`config.mk`:
```
export PLATFORM = asap7
export DESIGN_NAME = ov7670_frame_gen
export DESIGN_NICKNAME = d
export VERILOG_FILES = /design/src/rtl/ov7670_pkg.sv /design/src/rtl/ov7670_pixel_src.sv /design/src/rtl/ov7670_frame_gen.sv
export SDC_FILE = /design/constraint.sdc
export NUM_CORES = 1
export LEC_CHECK = 0
export BUFFER_PORTS_ARGS = -buffer_cell BUFx2_ASAP7_75t_R
export CAP_MARGIN = 0
export CELL_PAD_IN_SITES_DETAIL_PLACEMENT = 1
export CELL_PAD_IN_SITES_GLOBAL_PLACEMENT = 1
export CORE_MARGIN = 1
export CORE_UTILIZATION = 44
export CORNER = TC
export CTS_BUF_LIST = BUFx4_ASAP7_75t_R BUFx8_ASAP7_75t_R BUFx16f_ASAP7_75t_R
export DETAILED_ROUTE_END_ITERATION = 7
export GPL_ROUTABILITY_DRIVEN = 0
export GPL_TIMING_DRIVEN = 0
export PLACE_DENSITY_LB_ADDON = 0.1
export SETUP_SLACK_MARGIN = 15.0
export SYNTH_ARGS = -nofsm -noshare
export SYNTH_HDL_FRONTEND = slang
export SYNTH_HIERARCHICAL = 1
export SYNTH_MINIMUM_KEEP_SIZE = 0
export SYNTH_SLANG_ARGS = --single-unit
```
`constraint.sdc`:
```
# times in ps, capacitances in fF
create_clock -name clk -period 470 [get_ports clk]
set_clock_uncertainty 20 [all_clocks]
set_input_delay 70.5 -clock clk [delete_from_list [all_inputs] [get_ports clk]]
set_output_delay 70.5 -clock clk [all_outputs]
set_load 5 [all_outputs]
```
`src/rtl/ov7670_pkg.sv`:
```
// Shared constants, colour-bar table, FSM encoding and video payload for the OV7670 emulator.
package ov7670_pkg;

  localparam int unsigned H_ACTIVE_DEF  = 160;
  localparam int unsigned V_ACTIVE_DEF  = 120;
  localparam int unsigned H_BLANK_DEF   = 16;
  localparam int unsigned VSYNC_LEN_DEF = 3;
  localparam int unsigned V_BACK_DEF    = 2;
  localparam int unsigned V_FRONT_DEF   = 2;

  localparam int unsigned ADDR_W = 15;
  localparam int unsigned PIX_W  = 16;
  localparam int unsigned BYTE_W = 8;

  localparam logic [PIX_W-1:0] BAR_WHITE   = 16'hFFFF;
  localparam logic [PIX_W-1:0] BAR_YELLOW  = 16'hFFE0;
  localparam logic [PIX_W-1:0] BAR_CYAN    = 16'h07FF;
  localparam logic [PIX_W-1:0] BAR_GREEN   = 16'h07E0;
  localparam logic [PIX_W-1:0] BAR_MAGENTA = 16'hF81F;
  localparam logic [PIX_W-1:0] BAR_RED     = 16'hF800;
  localparam logic [PIX_W-1:0] BAR_BLUE    = 16'h001F;
  localparam logic [PIX_W-1:0] BAR_BLACK   = 16'h0000;

  typedef enum logic [2:0] {
    ST_IDLE   = 3'd0,
    ST_VSYNC  = 3'd1,
    ST_VBACK  = 3'd2,
    ST_ACTIVE = 3'd3,
    ST_VFRONT = 3'd4
  } state_e;

  // Sensor-side video bus driven on each PCLK falling edge
  typedef struct packed {
    logic              vsync;
    logic              href;
    logic [BYTE_W-1:0] d;
  } vid_t;

  // Colour for a bar index, in left-to-right order
  function automatic logic [PIX_W-1:0] bar_colour(input logic [2:0] idx);
    case (idx)
      3'd0:    bar_colour = BAR_WHITE;
      3'd1:    bar_colour = BAR_YELLOW;
      3'd2:    bar_colour = BAR_CYAN;
      3'd3:    bar_colour = BAR_GREEN;
      3'd4:    bar_colour = BAR_MAGENTA;
      3'd5:    bar_colour = BAR_RED;
      3'd6:    bar_colour = BAR_BLUE;
      default: bar_colour = BAR_BLACK;
    endcase
  endfunction

endpackage

```
`src/rtl/ov7670_pixel_src.sv`:
```
// Pixel source: colour bars from the column index, or memory data held for both bytes.
module ov7670_pixel_src
  import ov7670_pkg::*;
#(
  parameter int unsigned H_ACTIVE = H_ACTIVE_DEF,
  parameter int unsigned XW       = 8
) (
  input  logic             clk,
  input  logic             rst_n,
  input  logic [XW-1:0]    x,
  input  logic             mode,
  input  logic             rd_vld,
  input  logic [PIX_W-1:0] rd_data,
  output logic [PIX_W-1:0] pixel_c
);

  localparam int unsigned PW = XW + 3;

  logic [PIX_W-1:0] pix_d, pix_q;
  logic [2:0]       bar_idx;

  // Capture memory data the clk it arrives; byte 1 reads the held copy
  always_comb begin
    pix_d   = rd_vld ? rd_data : pix_q;
    bar_idx = 3'({x, 3'b000} / PW'(H_ACTIVE));
    if (mode) begin
      pixel_c = rd_vld ? rd_data : pix_q;
    end else begin
      pixel_c = bar_colour(bar_idx);
    end
  end

  // Held memory pixel
  always_ff @(posedge clk or negedge rst_n) begin
    if (!rst_n) begin
      pix_q <= '0;
    end else begin
      pix_q <= pix_d;
    end
  end

endmodule

```
`src/rtl/ov7670_frame_gen.sv`:
```
// OV7670 sensor emulator: PCLK = clk/2, VSYNC/HREF/D in RGB565, two bytes per pixel.
module ov7670_frame_gen
  import ov7670_pkg::*;
#(
  parameter int unsigned H_ACTIVE  = H_ACTIVE_DEF,
  parameter int unsigned V_ACTIVE  = V_ACTIVE_DEF,
  parameter int unsigned H_BLANK   = H_BLANK_DEF,
  parameter int unsigned VSYNC_LEN = VSYNC_LEN_DEF,
  parameter int unsigned V_BACK    = V_BACK_DEF,
  parameter int unsigned V_FRONT   = V_FRONT_DEF
) (
  input  logic              clk,
  input  logic              rst_n,
  input  logic              enable,
  input  logic              mode,
  output logic [ADDR_W-1:0] rd_addr,
  output logic              rd_en,
  input  logic [PIX_W-1:0]  rd_data,
  output logic              PCLK,
  output logic              VSYNC,
  output logic              HREF,
  output logic [BYTE_W-1:0] D,
  output logic              frame_done
);

  localparam int unsigned LINE_P = 2 * H_ACTIVE + H_BLANK;
  localparam int unsigned HREF_P = 2 * H_ACTIVE;
  localparam int unsigned HW     = $clog2(LINE_P);
  localparam int unsigned XW     = HW - 1;
  localparam int unsigned YW     = $clog2(VSYNC_LEN + V_BACK + V_ACTIVE + V_FRONT);

  state_e            state_d, state_q;
  logic [YW-1:0]     y_d, y_q;
  logic [HW-1:0]     h_d, h_q;
  logic              started_d, started_q;
  logic              mode_d, mode_q;
  logic              pclk_d, pclk_q;
  vid_t              vid_d, vid_q;
  logic              rd_en_d, rd_en_q;
  logic              rd_vld_d, rd_vld_q;
  logic [ADDR_W-1:0] rd_addr_d, rd_addr_q;
  logic [ADDR_W-1:0] addr_cnt_d, addr_cnt_q;
  logic              frame_done_d, frame_done_q;

  state_e            adv_st;
  logic [YW-1:0]     adv_y;
  logic [HW-1:0]     adv_h;
  logic              frame_end_c;
  logic              fetch_next_c;
  logic [PIX_W-1:0]  pixel_c;

  // Number of lines in a state, minus one
  function automatic logic [YW-1:0] line_last(input state_e st);
    case (st)
      ST_VSYNC:  line_last = YW'(VSYNC_LEN - 1);
      ST_VBACK:  line_last = YW'(V_BACK - 1);
      ST_ACTIVE: line_last = YW'(V_ACTIVE - 1);
      ST_VFRONT: line_last = YW'(V_FRONT - 1);
      default:   line_last = '0;
    endcase
  endfunction

  // Position of the PCLK period that starts at the coming falling edge
  always_comb begin
    adv_st      = state_q;
    adv_y       = y_q;
    adv_h       = h_q;
    frame_end_c = 1'b0;
    if (started_q) begin
      if (h_q != HW'(LINE_P - 1)) begin
        adv_h = h_q + HW'(1);
      end else begin
        adv_h = '0;
        if (y_q != line_last(state_q)) begin
          adv_y = y_q + YW'(1);
        end else begin
          adv_y = '0;
          case (state_q)
            ST_VSYNC:  adv_st = ST_VBACK;
            ST_VBACK:  adv_st = ST_ACTIVE;
            ST_ACTIVE: adv_st = ST_VFRONT;
            ST_VFRONT: begin
              frame_end_c = 1'b1;
              adv_st      = enable ? ST_VSYNC : ST_IDLE;
            end
            default:   adv_st = ST_IDLE;
          endcase
        end
      end
    end
  end

  // True when the period after adv_* is byte 0 of a pixel, so its read goes out now
  always_comb begin
    fetch_next_c = 1'b0;
    if (adv_st == ST_ACTIVE && adv_h[0] && adv_h < HW'(HREF_P - 1)) begin
      fetch_next_c = 1'b1;
    end
    if (adv_h == HW'(LINE_P - 1) &&
        ((adv_st == ST_ACTIVE && adv_y != YW'(V_ACTIVE - 1)) ||
         (adv_st == ST_VBACK  && adv_y == YW'(V_BACK - 1)))) begin
      fetch_next_c = 1'b1;
    end
  end

  ov7670_pixel_src #(
    .H_ACTIVE (H_ACTIVE),
    .XW       (XW)
  ) u_pixel_src (
    .clk     (clk),
    .rst_n   (rst_n),
    .x       (adv_h[HW-1:1]),
    .mode    (mode_q),
    .rd_vld  (rd_vld_q),
    .rd_data (rd_data),
    .pixel_c (pixel_c)
  );

  // Frame FSM, PCLK divider, video bus and read-request generation
  always_comb begin
    state_d      = state_q;
    y_d          = y_q;
    h_d          = h_q;
    started_d    = started_q;
    mode_d       = mode_q;
    pclk_d       = pclk_q;
    vid_d        = vid_q;
    rd_en_d      = 1'b0;
    rd_vld_d     = rd_en_q;
    rd_addr_d    = rd_addr_q;
    addr_cnt_d   = addr_cnt_q;
    frame_done_d = 1'b0;

    if (state_q == ST_IDLE) begin
      pclk_d = 1'b0;
      vid_d  = '0;
      if (enable) begin
        state_d    = ST_VSYNC;
        y_d        = '0;
        h_d        = '0;
        started_d  = 1'b0;
        mode_d     = mode;
        addr_cnt_d = '0;
      end
    end else begin
      pclk_d = ~pclk_q;
      if (pclk_q) begin
        started_d    = 1'b1;
        state_d      = adv_st;
        y_d          = adv_y;
        h_d          = adv_h;
        frame_done_d = frame_end_c;
        if (frame_end_c) begin
          addr_cnt_d = '0;
          if (enable) begin
            mode_d = mode;
          end
        end
        vid_d.vsync = (adv_st == ST_VSYNC);
        vid_d.href  = (adv_st == ST_ACTIVE) && (adv_h < HW'(HREF_P));
        vid_d.d     = '0;
        if (vid_d.href) begin
          vid_d.d = adv_h[0] ? pixel_c[7:0] : pixel_c[15:8];
        end
        if (mode_q && fetch_next_c) begin
          rd_en_d    = 1'b1;
          rd_addr_d  = addr_cnt_q;
          addr_cnt_d = addr_cnt_q + ADDR_W'(1);
        end
      end
    end
  end

  // State and output registers
  always_ff @(posedge clk or negedge rst_n) begin
    if (!rst_n) begin
      state_q      <= ST_IDLE;
      y_q          <= '0;
      h_q          <= '0;
      started_q    <= 1'b0;
      mode_q       <= 1'b0;
      pclk_q       <= 1'b0;
      vid_q        <= '0;
      rd_en_q      <= 1'b0;
      rd_vld_q     <= 1'b0;
      rd_addr_q    <= '0;
      addr_cnt_q   <= '0;
      frame_done_q <= 1'b0;
    end else begin
      state_q      <= state_d;
      y_q          <= y_d;
      h_q          <= h_d;
      started_q    <= started_d;
      mode_q       <= mode_d;
      pclk_q       <= pclk_d;
      vid_q        <= vid_d;
      rd_en_q      <= rd_en_d;
      rd_vld_q     <= rd_vld_d;
      rd_addr_q    <= rd_addr_d;
      addr_cnt_q   <= addr_cnt_d;
      frame_done_q <= frame_done_d;
    end
  end

  assign PCLK       = pclk_q;
  assign VSYNC      = vid_q.vsync;
  assign HREF       = vid_q.href;
  assign D          = vid_q.d;
  assign rd_en      = rd_en_q;
  assign rd_addr    = rd_addr_q;
  assign frame_done = frame_done_q;

endmodule
```
Word level (Yosys, flattened, before mapping)
Cells that the tools add are included.

cells by class
  reductions and logical operators = 18
  bitwise logic cells = 2
  add/sub/neg operators = 3
  magnitude comparators = 2
  multiplexer cells = 53
  divide/modulo/power cells = 1
  equality and inequality tests = 19

operators by type and width
  operator                                                               count
  16-bit case mux with 7 select lines                                    1
  15-bit 2-to-1 mux                                                      5
  7-bit 2-to-1 mux                                                       8
  9-bit 2-to-1 mux                                                       5
  16-bit 2-to-1 mux                                                      2
  7-bit case mux with 3 select lines                                     1
  1-bit 2-to-1 mux                                                       20
  10-bit 2-to-1 mux                                                      2
  3-bit by 2-bit equality test with 1-bit output, second input constant  6
  9-bit less-than comparator, second input constant                      2
  3-bit 2-to-1 mux                                                       6
  8-bit 2-to-1 mux                                                       2
  15-bit by 1-bit adder with 15-bit output, second input constant        1
  3-bit equality test, second input constant                             4
  3-bit case mux with 4 select lines                                     1
  11-bit by 8-bit divider with 11-bit output, second input constant      1
  9-bit by 1-bit adder with 9-bit output, second input constant          1
  3-bit by 1-bit equality test with 1-bit output, second input constant  3
  9-bit equality test, second input constant                             1
  9-bit != test, second input constant                                   1
  7-bit by 1-bit adder with 7-bit output, second input constant          1
  7-bit by 1-bit equality test with 1-bit output, second input constant  1
  1-bit logical AND                                                      7
  7-bit != test                                                          1
  10 further kinds                                                       15

word-level totals
  output and inout bits = 28
  word-level logic and storage cells = 113
  bits of input ports = 20
  flip-flop bits (word level) = 81

Depth between registers and ports, before layout
Gate-level depths: netlist (run 1).

  word-level depth = 18
  gate-level depth with buffers = 15

Modules after synthesis
Netlist (run 1), hierarchy kept.

modules (own cells, without submodules)
  module            area an instance (um^2)  cells an instance  instances  sequential area each (um^2)
  ov7670_frame_gen  59.428                   439                1          24.640
  ov7670_pixel_src  14.901                   109                1          6.065

Worst setup path before layout (run 1)
No wires, ideal clock.

  path kind = register to register
  start = reg h_q[1]
  end = reg addr_cnt_q[9]
  cell stages (with the launch flop) = 12
  arrival time = 449.6 ps
  buffers on the path = 2
  period minus slack after synthesis = 488.4 ps
  path slack = -18.4 ps
  required time = 431.2 ps
  cell sequence = DFFASRHQNx1 OR4x1 BUFx3 OR3x1 XNOR2x1 OR5x1 OR5x1 AO221x1 OAI21x1 BUFx3 AND3x1 AO21x2

RTL lines
  item                                                                     RTL line                                        text
  start, declared                                                          ov7670_frame_gen.sv:34                          logic [HW-1:0] h_d, h_q;
  start signal, assigned                                                   ov7670_frame_gen.sv:179                         h_q <= '0;
  start signal, assigned                                                   ov7670_frame_gen.sv:192                         h_q <= h_d;
  9-bit by 1-bit adder with 9-bit output or 9-bit != test (tied branches)  ov7670_frame_gen.sv:71, ov7670_frame_gen.sv:70
  9-bit 2-to-1 mux *                                                       ov7670_frame_gen.sv:70                          if (h_q != HW'(LINE_P - 1)) begin
  9-bit 2-to-1 mux *                                                       ov7670_frame_gen.sv:69                          if (started_q) begin
  net adv_h[5]                                                             ov7670_frame_gen.sv:47                          logic [HW-1:0] adv_h;
  9-bit less-than comparator                                               ov7670_frame_gen.sv:96                          if (adv_st == ST_ACTIVE && adv_h[0] && adv_h < HW'(HREF_P - 1)) begin
  1-bit logical AND                                                        ov7670_frame_gen.sv:96
  1-bit 2-to-1 mux                                                         ov7670_frame_gen.sv:96
  1-bit 2-to-1 mux *                                                       ov7670_frame_gen.sv:99                          if (adv_h == HW'(LINE_P - 1) &&
  1-bit logical AND *                                                      ov7670_frame_gen.sv:165                         if (mode_q && fetch_next_c) begin
  15-bit 2-to-1 mux                                                        ov7670_frame_gen.sv:165
  15-bit 2-to-1 mux                                                        ov7670_frame_gen.sv:147                         if (pclk_q) begin
  15-bit 2-to-1 mux                                                        ov7670_frame_gen.sv:134                         if (state_q == ST_IDLE) begin
  end signal, assigned                                                     ov7670_frame_gen.sv:200                         addr_cnt_q <= addr_cnt_d;
  end, declared                                                            ov7670_frame_gen.sv:42                          logic [ADDR_W-1:0] addr_cnt_d, addr_cnt_q;

Mark *: on every way through the listed nets, which the timed path passes. The rest lies on a longest branch. The select of a mux whose other input is x is not followed.
A chain may end at the register's enable or synchronous reset.

Worst setup path after layout (run 1)
  start = reg h_q[0]
  end = reg addr_cnt_q[12]

Same word-level chain as after synthesis.

==> impl_metrics.sql, run 1 <==
INSERT INTO impl_metrics (metric_group, metric, value, unit) VALUES
('critical_path', 'worstReg2RegEnd', 'addr_cnt_q[12]', ''),
('logic_synthesis', 'synth-main-ff-cell', 'DFFASRHQNx1', ''),
('logic_synthesis', 'post-synth-top-area-fraction', '0.413', ''),
('sta', 'fin_tns_setup', '-531', 'ps'),
('routing', 'firstDrtPassIters', '4', ''),
('sta', 'final.setup.worst_slack', '-24.1', 'ps'),
('routing', 'routed_wire_length_on_m3', '893', 'um'),
('global_route', 'total_congestion_overflow', '0', ''),
('logic_synthesis', 'synth-seq-cells', '81', ''),
('critical_path', 'setup.worst_path.class', 'flop to flop', ''),
('power', 'p_leak', '89.6', 'nW'),
('layout', 'antennaDiodeCount', '0', ''),
('global_route', 'combined_global_route_utilization_of_all_metal_layers', '0.0944', ''),
('placed_design', 'portBuffers', '47', ''),
('global_route', 'grt_start_max_net_pins', '35', ''),
('critical_path', 'regToRegStartpoint', 'h_q[0]', ''),
('logic_synthesis', 'synth.avg_cell_area', '0.136', 'um2'),
('status', 'run_status', 'complete, but fails checks', ''),
('sta', 'clock.fmax', '2020', 'MHz'),
('critical_path', 'critical_path.top_delay_family', 'simple AND/OR/NAND/NOR gates', ''),
('sta', 'finalCritPeriodShare', '1.05', ''),
('sta', 'finalSetupViolCount', '38', ''),
('routing', 'routed_via_density', '7.20', ''),
('logic_synthesis', 'distinct_cell_type_count_of_the_synthesized_netlist', '45', ''),
('floorplan', 'floorplan.io_pins', '48', ''),
('cts', 'cts_tree', 'built', ''),
('critical_path', 'sort_of_element_at_the_start_of_the_critical_path', 'flop', ''),
('power', 'fin_total_pwr', '0.293', 'mW'),
('routing', 'wl_per_cell', '2.11', 'um'),
('job', 'max_cap_violations', '0', ''),
('sta', 'slew-limit-headroom', '0.735', ''),
('routing', 'vias', '5922', ''),
('layout', 'layout.nets', '744', ''),
('logic_synthesis', 'synth.yosys.seq_area_share', '0.413', ''),
('floorplan', 'floorplan.die_area', '225', 'um2'),
('sta', 'rsz0062_at_grt', 'yes', ''),
('critical_path', 'cell_by_cell_trace_of_the_critical_path', 'BUFx6f > OR4x1 > BUFx6f > OR3x1 > XNOR2x1 > OR5x1 > OR5x1 > AO221x1 > OAI21x1 > BUFx6f > BUFx12f > AND3x1 > AO21x2', ''),
('critical_path', 'crit_path_max_cell_delay', '63', 'ps'),
('sta', 'hold_violations_final', '0', ''),
('critical_path', 'ff2ff_setup_slack', '-24', 'ps'),
('logic_synthesis', 'asyncSetResetFlopFracSynth', '1.00', ''),
('routing', 'antenna_left', '0', ''),
('layout', 'drive_above_1_share', '0.372', ''),
('logic_synthesis', 'synth_cells', '548', ''),
('floorplan', 'floorplan.initialDensity', '0.452', ''),
('logic_synthesis', 'yosys-top-cells-area', 'DFFASRHQNx1 (41%), NAND2x1 (7.5%), OA21x2 (6.5%)', ''),
('critical_path', 'worst_setup_path_end_kind', 'flop', ''),
('global_route', 'number_of_global_route_vias_before_repair', '5488', ''),
('logic_synthesis', 'post_synth_instance_area', '74.3', 'um2'),
('sta', 'slew_violations', '0', ''),
('critical_path', 'worst-path-max-fanout', '5', ''),
('sta', 'min_period', '494', 'ps'),
('layout', 'syn2layout_area_growth', '24.8', '%'),
('placed_design', 'placed_cells_incl_taps', '770', ''),
('routing', 'drt-initial-drc-count', '85', ''),
('layout', 'final_cell_count_no_fill', '823', ''),
('critical_path', 'cp.required', '498', 'ps'),
('cts', 'cts_made_buffers', '9', ''),
('floorplan', 'dieWidth', '15.0', 'um'),
('routing', 'drt_drc_violations_left', '0', ''),
('status', 'failing_checks', 'setup timing', ''),
('sta', 'max_slew.worst_pin.slew', '84.9', 'ps'),
('layout', 'fillCellCount', '1184', ''),
('routing', 'drt-m2-wl', '681', 'um'),
('layout', 'post-route-cell-area', '92.8', 'um2'),
('cts', 'clockRootBuffer', 'BUFx4', ''),
('routing', 'routed_wl_m4', '128', 'um'),
('cts', 'clk_pin_slew_worst_paths', '26', 'ps'),
('hold_path', 'holdCritPathClass', 'input port to asynchronous set/reset pin', ''),
('floorplan', 'floorplan.die.height', '15.0', 'um'),
('logic_synthesis', 'synth.largest_area_cell', 'DFFASRHQNx1', '');
[worst reg2reg max path, stage delays in order, from the launching register on]
cell         delay (ps)
DFFASRHQNx1          63
BUFx6f               22
OR4x1                41
BUFx6f               21
OR3x1                37
XNOR2x1              27
OR5x1                45
OR5x1                42
AO221x1              38
OAI21x1              26
BUFx6f               30
BUFx12f              21
AND3x1               27
AO21x2               19
[worst max-delay path by stage]
| stage | startpoint | to | slack (ps) | cells after the start |
|---|---|---|---|---|
| 3_5_place_dp | h_q[1] | addr_cnt_q[12] | -39 | 10 |
| 4_1_cts | h_q[0] | addr_cnt_q[12] | -14 | 13 |
| 5_1_grt | h_q[0] | addr_cnt_q[11] | -28 | 13 |
| 2_1_floorplan | h_q[1] | addr_cnt_q[12] | -0.3 | 11 |
| 6_report | h_q[0] | addr_cnt_q[12] | -24 | 13 |
| 3_3_place_gp | h_q[1] | addr_cnt_q[12] | -33 | 10 |
[what timing repair did]
action                                  4_1_cts  5_1_grt
setup buffers                                25        4
cloned                                        4        4
hold endpoints to repair                     22        0
endpoints found under the setup margin       39       38
hold buffers                                  1        0
pin swaps                                    29        6
gates resized for setup                      33       23
[flip-flops by register name, indices dropped and copies added, names as in the netlist]
register and flops:
h_q 9, frame_done 1, u_pixel_src/pix_q 16, started_q 1
addr_cnt_q 15, y_q 7, PCLK 1, D 8
mode_q 1, state_q 3, rd_vld_q 1, rd_en 1
VSYNC 1, HREF 1, rd_addr 15
[logic make-up after synthesis]
| group | Yosys count | synth area share |
|---|---|---|
| adder cells (fa/ha/maj) | 1 | 0.00196 |
| flip-flops | 81 | 0.413 |
| buffers and inverters | 110 | 0.0836 |
| AO/OA/AOI/OAI | 173 | 0.264 |
| other | 2 | 0.00118 |
| XOR/XNOR | 11 | 0.0241 |
| AND/OR/NAND/NOR | 170 | 0.212 |
[power breakdown]
part,leakage [nW],internal (mW),switching [mW],total [mW]
combinational,73.8,0.00877,0.0135,0.0224
clock,2.03,0.0561,0.0733,0.129
sequential,13.7,0.141,0.000917,0.142
[synthesized netlist by cell type (12+ instances only)]
| cell | count |
|---|---|
| DFFASRHQNx1 | 81 |
| INVx1 | 75 |
| NAND2x1 | 64 |
| AO21x1 | 49 |
| OA21x2 | 47 |
| BUFx2 | 20 |
| OR3x1 | 19 |
| AND3x1 | 18 |
| OR4x1 | 14 |
| AO21x2 | 13 |
| AND2x2 | 12 |
| OAI22x1 | 12 |
[through the flow]
stage	utilization	hold WS [ps]
2_1_floorplan	-	29.3
3_3_place_gp	0.512	30.2
3_5_place_dp	0.516	30.3
4_1_cts	0.553	3.08
5_1_grt	0.564	0.649
6_report	0.564	2.32
[cell type report]
type                    count  area [um2]  share of cell area
plain buffers              31        3.51              0.0379
flip-flops and latches     81        30.7               0.331
repair buffers             87        8.27              0.0891
tie cells                  81        3.54              0.0382
clock inverters             4       0.321             0.00346
clock buffers              12        1.37              0.0148
multi-input cells         355        38.7               0.417
inverters                  78        3.62              0.0390
well taps                  94        2.74              0.0295
[placed cells by master, fill, tap and decap left out, drive strengths merged, types with 3 or more instances in the layout]
master     synthesis  final
AOI21              5      5
OAI22             12     12
AND4               8      8
AND3              19     19
OAI21              9      9
OA21              47     47
INV               78     82
TIEHI              2     81
AND5               4      4
OR3               19     19
XNOR2              9      9
AOI211             3      3
AO32              11     11
BUF               32    130
OR4               15     15
AO21              62     62
OA211              6      6
OR2                9      9
DFFASRHQN         81     81
NOR2              11     11
OR5                6      6
OA31               4      4
AND2              12     12
NAND2             64     64
AO22               6      6
[routing by layer]
| metal | part of all wire | global-route usage | vias up |
|---|---|---|---|
| M4 | 0.074 | 0.0161 | 37 |
| M7 | 0 | 0 | - |
| M1 | - | - | 2158 |
| M6 | 0 | 0 | 0 |
| M2 | 0.39 | 0.219 | 3437 |
| M5 | 0.021 | 0.0253 | 0 |
| M3 | 0.51 | 0.198 | 290 |
(Power assumes the default switching activity.)
==> run 2: changes to the inputs <==
- CORE_UTILIZATION: 44 -> 45
- clock period: 470 -> 603 ps (I/O delays scaled with it)
==> run 2 against run 1 <==
Against the previous run: the run now ends clean; sequential power down 23%; flip-flop and latch count is the same; final cell count shrank 4.4%; largest power group unchanged; critical path type unchanged; first-iteration DRC count increased by 46%; combinational power down 22%; via count down 6.1%; design area decreased by 7.1%; sequential share of layout area rose by 2.5 points.
==> impl_metrics.sql, run 2 (same netlist as run 1, synthesis figures left out) <==
INSERT INTO impl_metrics (metric_group, metric, value, unit) VALUES
('critical_path', 'cp_data_arrival_time', '561', 'ps'),
('critical_path', 'cp.required', '631', 'ps'),
('sta', 'min_hold_slack', '17.2', 'ps'),
('routing', 'antenna_left', '0', ''),
('cts', 'cts_made_buffers', '9', ''),
('placed_design', 'portBuffers', '47', ''),
('sta', 'max_slew.worst_pin.slew', '121', 'ps'),
('floorplan', 'core-area', '162', 'um2'),
('routing', 'drt-m2-wl', '629', 'um'),
('layout', 'antennaDiodeCount', '0', ''),
('routing', 'routed_wl_m4', '87', 'um'),
('job', 'max_cap_violations', '0', ''),
('routing', 'drt-initial-drc-count', '124', ''),
('routing', 'routed_via_density', '7.06', ''),
('routing', 'routed_wire_length_on_m3', '867', 'um'),
('sta', 'slew-limit-headroom', '0.622', ''),
('sta', 'hold_violations_final', '0', ''),
('cts', 'clock_tree.buffer_depth', '2', ''),
('power', 'p_sw', '0.0706', 'mW'),
('cts', 'worstSkewPairLatency', '65', 'ps'),
('sta', 'rsz0062_at_grt', 'no', ''),
('layout', 'mostFrequentLayoutCells', 'DFFASRHQNx1 (81), TIEHIx1 (81), INVx1 (75)', ''),
('sta', 'slew_violations', '0', ''),
('sta', 'clock.fmax', '1880', 'MHz'),
('sta', 'finalCritPeriodShare', '0.883', ''),
('hold_path', 'holdCritPathClass', 'input port to asynchronous set/reset pin', ''),
('global_route', 'global_route_wire_length_before_repair', '2620', 'um'),
('floorplan', 'dieWidth', '14.9', 'um'),
('floorplan', 'num_rows', '47', ''),
('global_route', 'grt_start_max_net_pins', '37', ''),
('cts', 'cts_tree', 'built', ''),
('sta', 'finalSetupViolCount', '0', ''),
('power', 'combinationalPowerShare', '0.080', ''),
('floorplan', 'floorplan.die_area', '221', 'um2'),
('critical_path', 'worst_setup_path_end_kind', 'flop', ''),
('routing', 'vias', '5560', ''),
('cts', 'clockRootBuffer', 'BUFx4', ''),
('floorplan', 'floorplan.io_pins', '48', ''),
('critical_path', 'sort_of_element_at_the_start_of_the_critical_path', 'flop', ''),
('layout', 'largest_register_ff_count', '16', ''),
('cts', 'cts_num_sinks', '81', ''),
('critical_path', 'worst-path-max-fanout', '10', ''),
('floorplan', 'floorplan.initialDensity', '0.458', ''),
('layout', 'registers.top_by_ff_count', 'u_pixel_src/pix_q', ''),
('floorplan', 'floorplan.die.height', '14.9', 'um'),
('placed_design', 'hpwl_after_detailed_placement', '1240', 'um'),
('global_route', 'total_congestion_overflow', '0', ''),
('layout', 'syn2layout_area_growth', '15.9', '%'),
('power', 'ir_drop', '0.873', 'mV'),
('cts', 'clk_pin_slew_worst_paths', '27', 'ps'),
('routing', 'firstDrtPassIters', '3', ''),
('status', 'run_status', 'complete, no violations', ''),
('critical_path', 'worstRegToRegCells', '11', ''),
('power', 'power_density', '2540', 'nW/um2'),
('routing', 'drt_drc_violations_left', '0', ''),
('layout', 'drive_above_1_share', '0.307', ''),
('sta', 'min_period', '532', 'ps'),
('power', 'intPower', '0.148', 'mW'),
('layout', 'layout.nets', '708', ''),
('cts', 'post_cts.resized_instances', '0', ''),
('routing', 'totalWireLength', '1620', 'um'),
('routing', 'wl_per_cell', '2.06', 'um'),
('power', 'p_leak', '73.3', 'nW'),
('critical_path', 'setup.worst_path.class', 'flop to flop', ''),
('power', 'clock_power_share', '0.416', ''),
('power', 'power.share.switching', '0.322', ''),
('sta', 'fin_tns_setup', '0', 'ps'),
('power', 'sequential_fraction_of_design_power', '0.504', ''),
('cts', 'clock_tree.htree_level_count', '3', ''),
('global_route', 'number_of_global_route_vias_before_repair', '5404', ''),
('global_route', 'combined_global_route_utilization_of_all_metal_layers', '0.0904', '');
-- run 2: cell types whose count changed in the layout (fill, tap and decap cells not counted), moves of 2 or more --
cell | previous run | this run
NAND2x2 | 14 | 0
BUFx3 | 28 | 9
NAND2x1 | 50 | 64
BUFx8 | 2 | 0
INVx1 | 72 | 75
BUFx12f | 6 | 0
AND5x2 | 2 | 0
INVx5 | 3 | 1
BUFx6f | 15 | 3
AND5x1 | 2 | 4
-- run 2: layout make-up --
cell class / count / area (um2)
fillers: 1159 / 76.3
multi-input cells: 355 / 37.3
flip-flops and latches: 81 / 30.7
repair buffers: 50 / 4.16
tie cells: 81 / 3.54
inverters: 78 / 3.50
well taps: 94 / 2.74
plain buffers: 32 / 2.71
clock buffers: 9 / 0.919
clock inverters: 7 / 0.554
-- run 2: what timing repair did --
item / in CTS / in global routing
setup buffers: 0 / 0
hold endpoints to repair: 0 / 1
setup endpoints to repair: 0 / 0
hold buffers: 0 / 1
-- run 2: final timing paths --
kind / from / to / slack (ps)
setup / recovery: h_q[1] / addr_cnt_q[9] / 71
hold / removal: rst_n / u_pixel_src/pix_q[1] / 17
setup reg to reg: h_q[1] / addr_cnt_q[9] / 71
hold reg to reg: rd_en / rd_vld_q / 29
max in group asynchronous: rst_n / addr_cnt_q[3] / 472
min in group clk: mode / mode_q / 26
-- run 2: power groups by stage --
stage,clock (mW),sequential (mW),combinational [mW]
final,0.0911,0.110,0.0175
after global routing,0.0978,0.110,0.0188
after CTS,0.0939,0.110,0.0173
after detailed placement,0,0.114,0.0172
after global placement,0,0.114,0.0157
after floorplan,0,0.114,0.00984
-- run 2: worst max-delay path, stage by stage, from the launching register on --
cell and delay (ps):
DFFASRHQNx1 85, OR4x1 46, BUFx3 27, OR3x1 43, XNOR2x1 31, OR5x1 50, OR5x1 50, AO221x1 39
OAI21x1 36, BUFx3 40, AND3x1 29, AO21x2 17
-- run 2: routing by layer --
metal  vias up  GRT usage  part of all wire
M7           -          0                 0
M6           0          0                 0
M5           0     0.0246             0.023
M4          42     0.0143             0.054
M3         212      0.199              0.53
M2        3218      0.199              0.39
M1        2088          -                 -
-- run 2: stage by stage --
step / std cells / total power [mW] / setup slack [ps] / util / cell area, um2
floorplan: 627 / 0.124 / 115 / - / 77.8
global placement: 768 / 0.130 / 81.3 / 0.517 / 84.0
detailed placement: 770 / 0.131 / 77.6 / 0.521 / 84.6
CTS: 786 / 0.222 / 69.9 / 0.530 / 86.1
global route: 787 / 0.227 / 56.2 / 0.530 / 86.2
finish: 787 / 0.219 / 70.5 / 0.530 / 86.2
==> run 3: changes to the inputs <==
- MAX_ROUTING_LAYER: default -> M5
==> run 3 against run 2 <==
Against the previous run: fmax hardly changed; design area stayed put; utilization stayed put; critical path depth stayed put.
==> impl_metrics.sql, run 3 (same netlist as run 1, synthesis figures left out) <==
INSERT INTO impl_metrics (metric_group, metric, value, unit) VALUES
('power', 'intPower', '0.148', 'mW'),
('sta', 'fin_tns_setup', '0', 'ps'),
('layout', 'syn2layout_area_growth', '15.9', '%'),
('routing', 'totalWireLength', '1620', 'um'),
('sta', 'final.setup.worst_slack', '70.1', 'ps'),
('routing', 'vias', '5524', ''),
('layout', 'regArea', '30.7', 'um2'),
('cts', 'clock_tree.htree_level_count', '3', ''),
('sta', 'slew-limit-headroom', '0.624', ''),
('floorplan', 'floorplan.die.height', '14.9', 'um'),
('power', 'p_leak', '73.3', 'nW'),
('status', 'run_status', 'complete, no violations', ''),
('cts', 'cts_tree', 'built', ''),
('floorplan', 'dieWidth', '14.9', 'um'),
('cts', 'cts_num_sinks', '81', ''),
('routing', 'routed_wire_length_on_m3', '857', 'um'),
('global_route', 'number_of_global_route_vias_before_repair', '5404', ''),
('layout', 'mostFrequentLayoutCells', 'DFFASRHQNx1 (81), TIEHIx1 (81), INVx1 (75)', ''),
('global_route', 'total_congestion_overflow', '0', ''),
('routing', 'antenna_left', '0', ''),
('global_route', 'grt_start_max_net_pins', '37', ''),
('cts', 'worstSkewPairLatency', '65', 'ps'),
('power', 'p_sw', '0.0709', 'mW'),
('placed_design', 'hpwl_after_detailed_placement', '1240', 'um'),
('layout', 'layout.nets', '708', ''),
('power', 'power_density', '2550', 'nW/um2'),
('cts', 'clockRootBuffer', 'BUFx4', ''),
('critical_path', 'cp_data_arrival_time', '561', 'ps'),
('layout', 'drive_above_1_share', '0.307', ''),
('placed_design', 'portBuffers', '47', ''),
('floorplan', 'floorplan.io_pins', '48', ''),
('global_route', 'combined_global_route_utilization_of_all_metal_layers', '0.117', ''),
('routing', 'wl_per_cell', '2.05', 'um'),
('routing', 'routed_via_density', '7.02', ''),
('placed_design', 'preCtsSetupSlack', '77.6', 'ps'),
('layout', 'registers.top_by_ff_count', 'u_pixel_src/pix_q', ''),
('sta', 'finalSetupViolCount', '0', ''),
('routing', 'routed_wl_m4', '87', 'um'),
('routing', 'drt_drc_violations_left', '0', ''),
('routing', 'drt-m2-wl', '630', 'um'),
('layout', 'antennaDiodeCount', '0', ''),
('floorplan', 'core-area', '162', 'um2'),
('hold_path', 'holdCritPathClass', 'input port to asynchronous set/reset pin', ''),
('routing', 'firstDrtPassIters', '4', ''),
('sta', 'clock.fmax', '1880', 'MHz'),
('layout', 'largest_register_ff_count', '16', ''),
('power', 'sequential_fraction_of_design_power', '0.503', ''),
('power', 'combinationalPowerShare', '0.080', ''),
('critical_path', 'cp.required', '632', 'ps'),
('cts', 'cts_made_buffers', '9', ''),
('layout', 'area_occupied_by_multi_input_gates', '37.3', 'um2'),
('layout', 'fillCellCount', '1159', ''),
('floorplan', 'floorplan.initialDensity', '0.458', ''),
('sta', 'hold_violations_final', '0', ''),
('critical_path', 'worst-path-max-fanout', '10', ''),
('floorplan', 'num_rows', '47', ''),
('sta', 'slew_violations', '0', ''),
('global_route', 'global_route_wire_length_before_repair', '2620', 'um'),
('critical_path', 'setup.worst_path.class', 'flop to flop', ''),
('power', 'power.share.switching', '0.323', ''),
('sta', 'min_period', '533', 'ps'),
('routing', 'drt-initial-drc-count', '122', ''),
('job', 'max_cap_violations', '0', ''),
('critical_path', 'sort_of_element_at_the_start_of_the_critical_path', 'flop', ''),
('power', 'clock_power_share', '0.417', ''),
('floorplan', 'floorplan.die_area', '221', 'um2'),
('sta', 'rsz0062_at_grt', 'no', ''),
('cts', 'clk_pin_slew_worst_paths', '27', 'ps'),
('power', 'ir_drop', '0.875', 'mV'),
('critical_path', 'worst_setup_path_end_kind', 'flop', ''),
('sta', 'finalCritPeriodShare', '0.884', ''),
('sta', 'max_slew.worst_pin.slew', '120', 'ps'),
('cts', 'clock_tree.buffer_depth', '2', '');
==> run 3: through the flow <==
step	util	hold slack, ps	power, mW	instances	area, um2
finish	0.530	17.1	0.219	787	86.2
global route	0.530	15.2	0.227	787	86.2
CTS	0.530	0.573	0.222	786	86.1
detailed placement	0.521	30.2	0.131	770	84.6
global placement	0.517	30.2	0.130	768	84.0
floorplan	-	35.1	0.124	627	77.8
==> run 3: critical path, stage by stage (launching register included) <==
cell         delay (ps)
DFFASRHQNx1          85
OR4x1                46
BUFx3                27
OR3x1                43
XNOR2x1              31
OR5x1                50
OR5x1                50
AO221x1              40
OAI21x1              36
BUFx3                41
AND3x1               29
AO21x2               17
==> run 3: worst paths after layout <==
path	start	endpoint	slack [ps]	depth (start not counted)
max	h_q[1]	addr_cnt_q[9]	70	11
min	rst_n	u_pixel_src/pix_q[1]	17	2
max reg2reg	h_q[1]	addr_cnt_q[9]	70	11
min reg2reg	rd_en	rd_vld_q	29	1
max in group asynchronous	rst_n	addr_cnt_q[3]	472	3
min in group clk	mode	mode_q	26	2
==> run 3: metal layers <==
layer	share of wire	track usage	up-vias
M1	-	-	2088
M2	0.39	0.198	3174
M3	0.53	0.199	219
M4	0.054	0.0139	43
M5	0.025	0.0249	0
M6	0	-	0
M7	0	-	-
==> run 3: power groups by stage <==
stage | Clock [mW] | Combinational [mW] | Sequential, mW
after detailed placement | 0 | 0.0172 | 0.114
final | 0.0913 | 0.0175 | 0.110
after global routing | 0.0977 | 0.0188 | 0.110
after CTS | 0.0939 | 0.0173 | 0.110
after floorplan | 0 | 0.00984 | 0.114
after global placement | 0 | 0.0157 | 0.114
==> run 3: what timing repair did <==
action | in CTS | in global routing
hold endpoints to repair | 0 | 3
hold buffers | 0 | 1
gates resized for setup | 0 | 0
setup buffers | 0 | 0
setup endpoints to repair | 0 | 0
==> run 3: cell type report <==
type	instances	area share
plain buffers	32	0.0315
repair buffers	50	0.0482
well taps	94	0.0318
tie cells	81	0.0411
clock buffers	9	0.0107
flip-flops and latches	81	0.356
inverters	78	0.0406
multi-input cells	355	0.433
clock inverters	7	0.00643
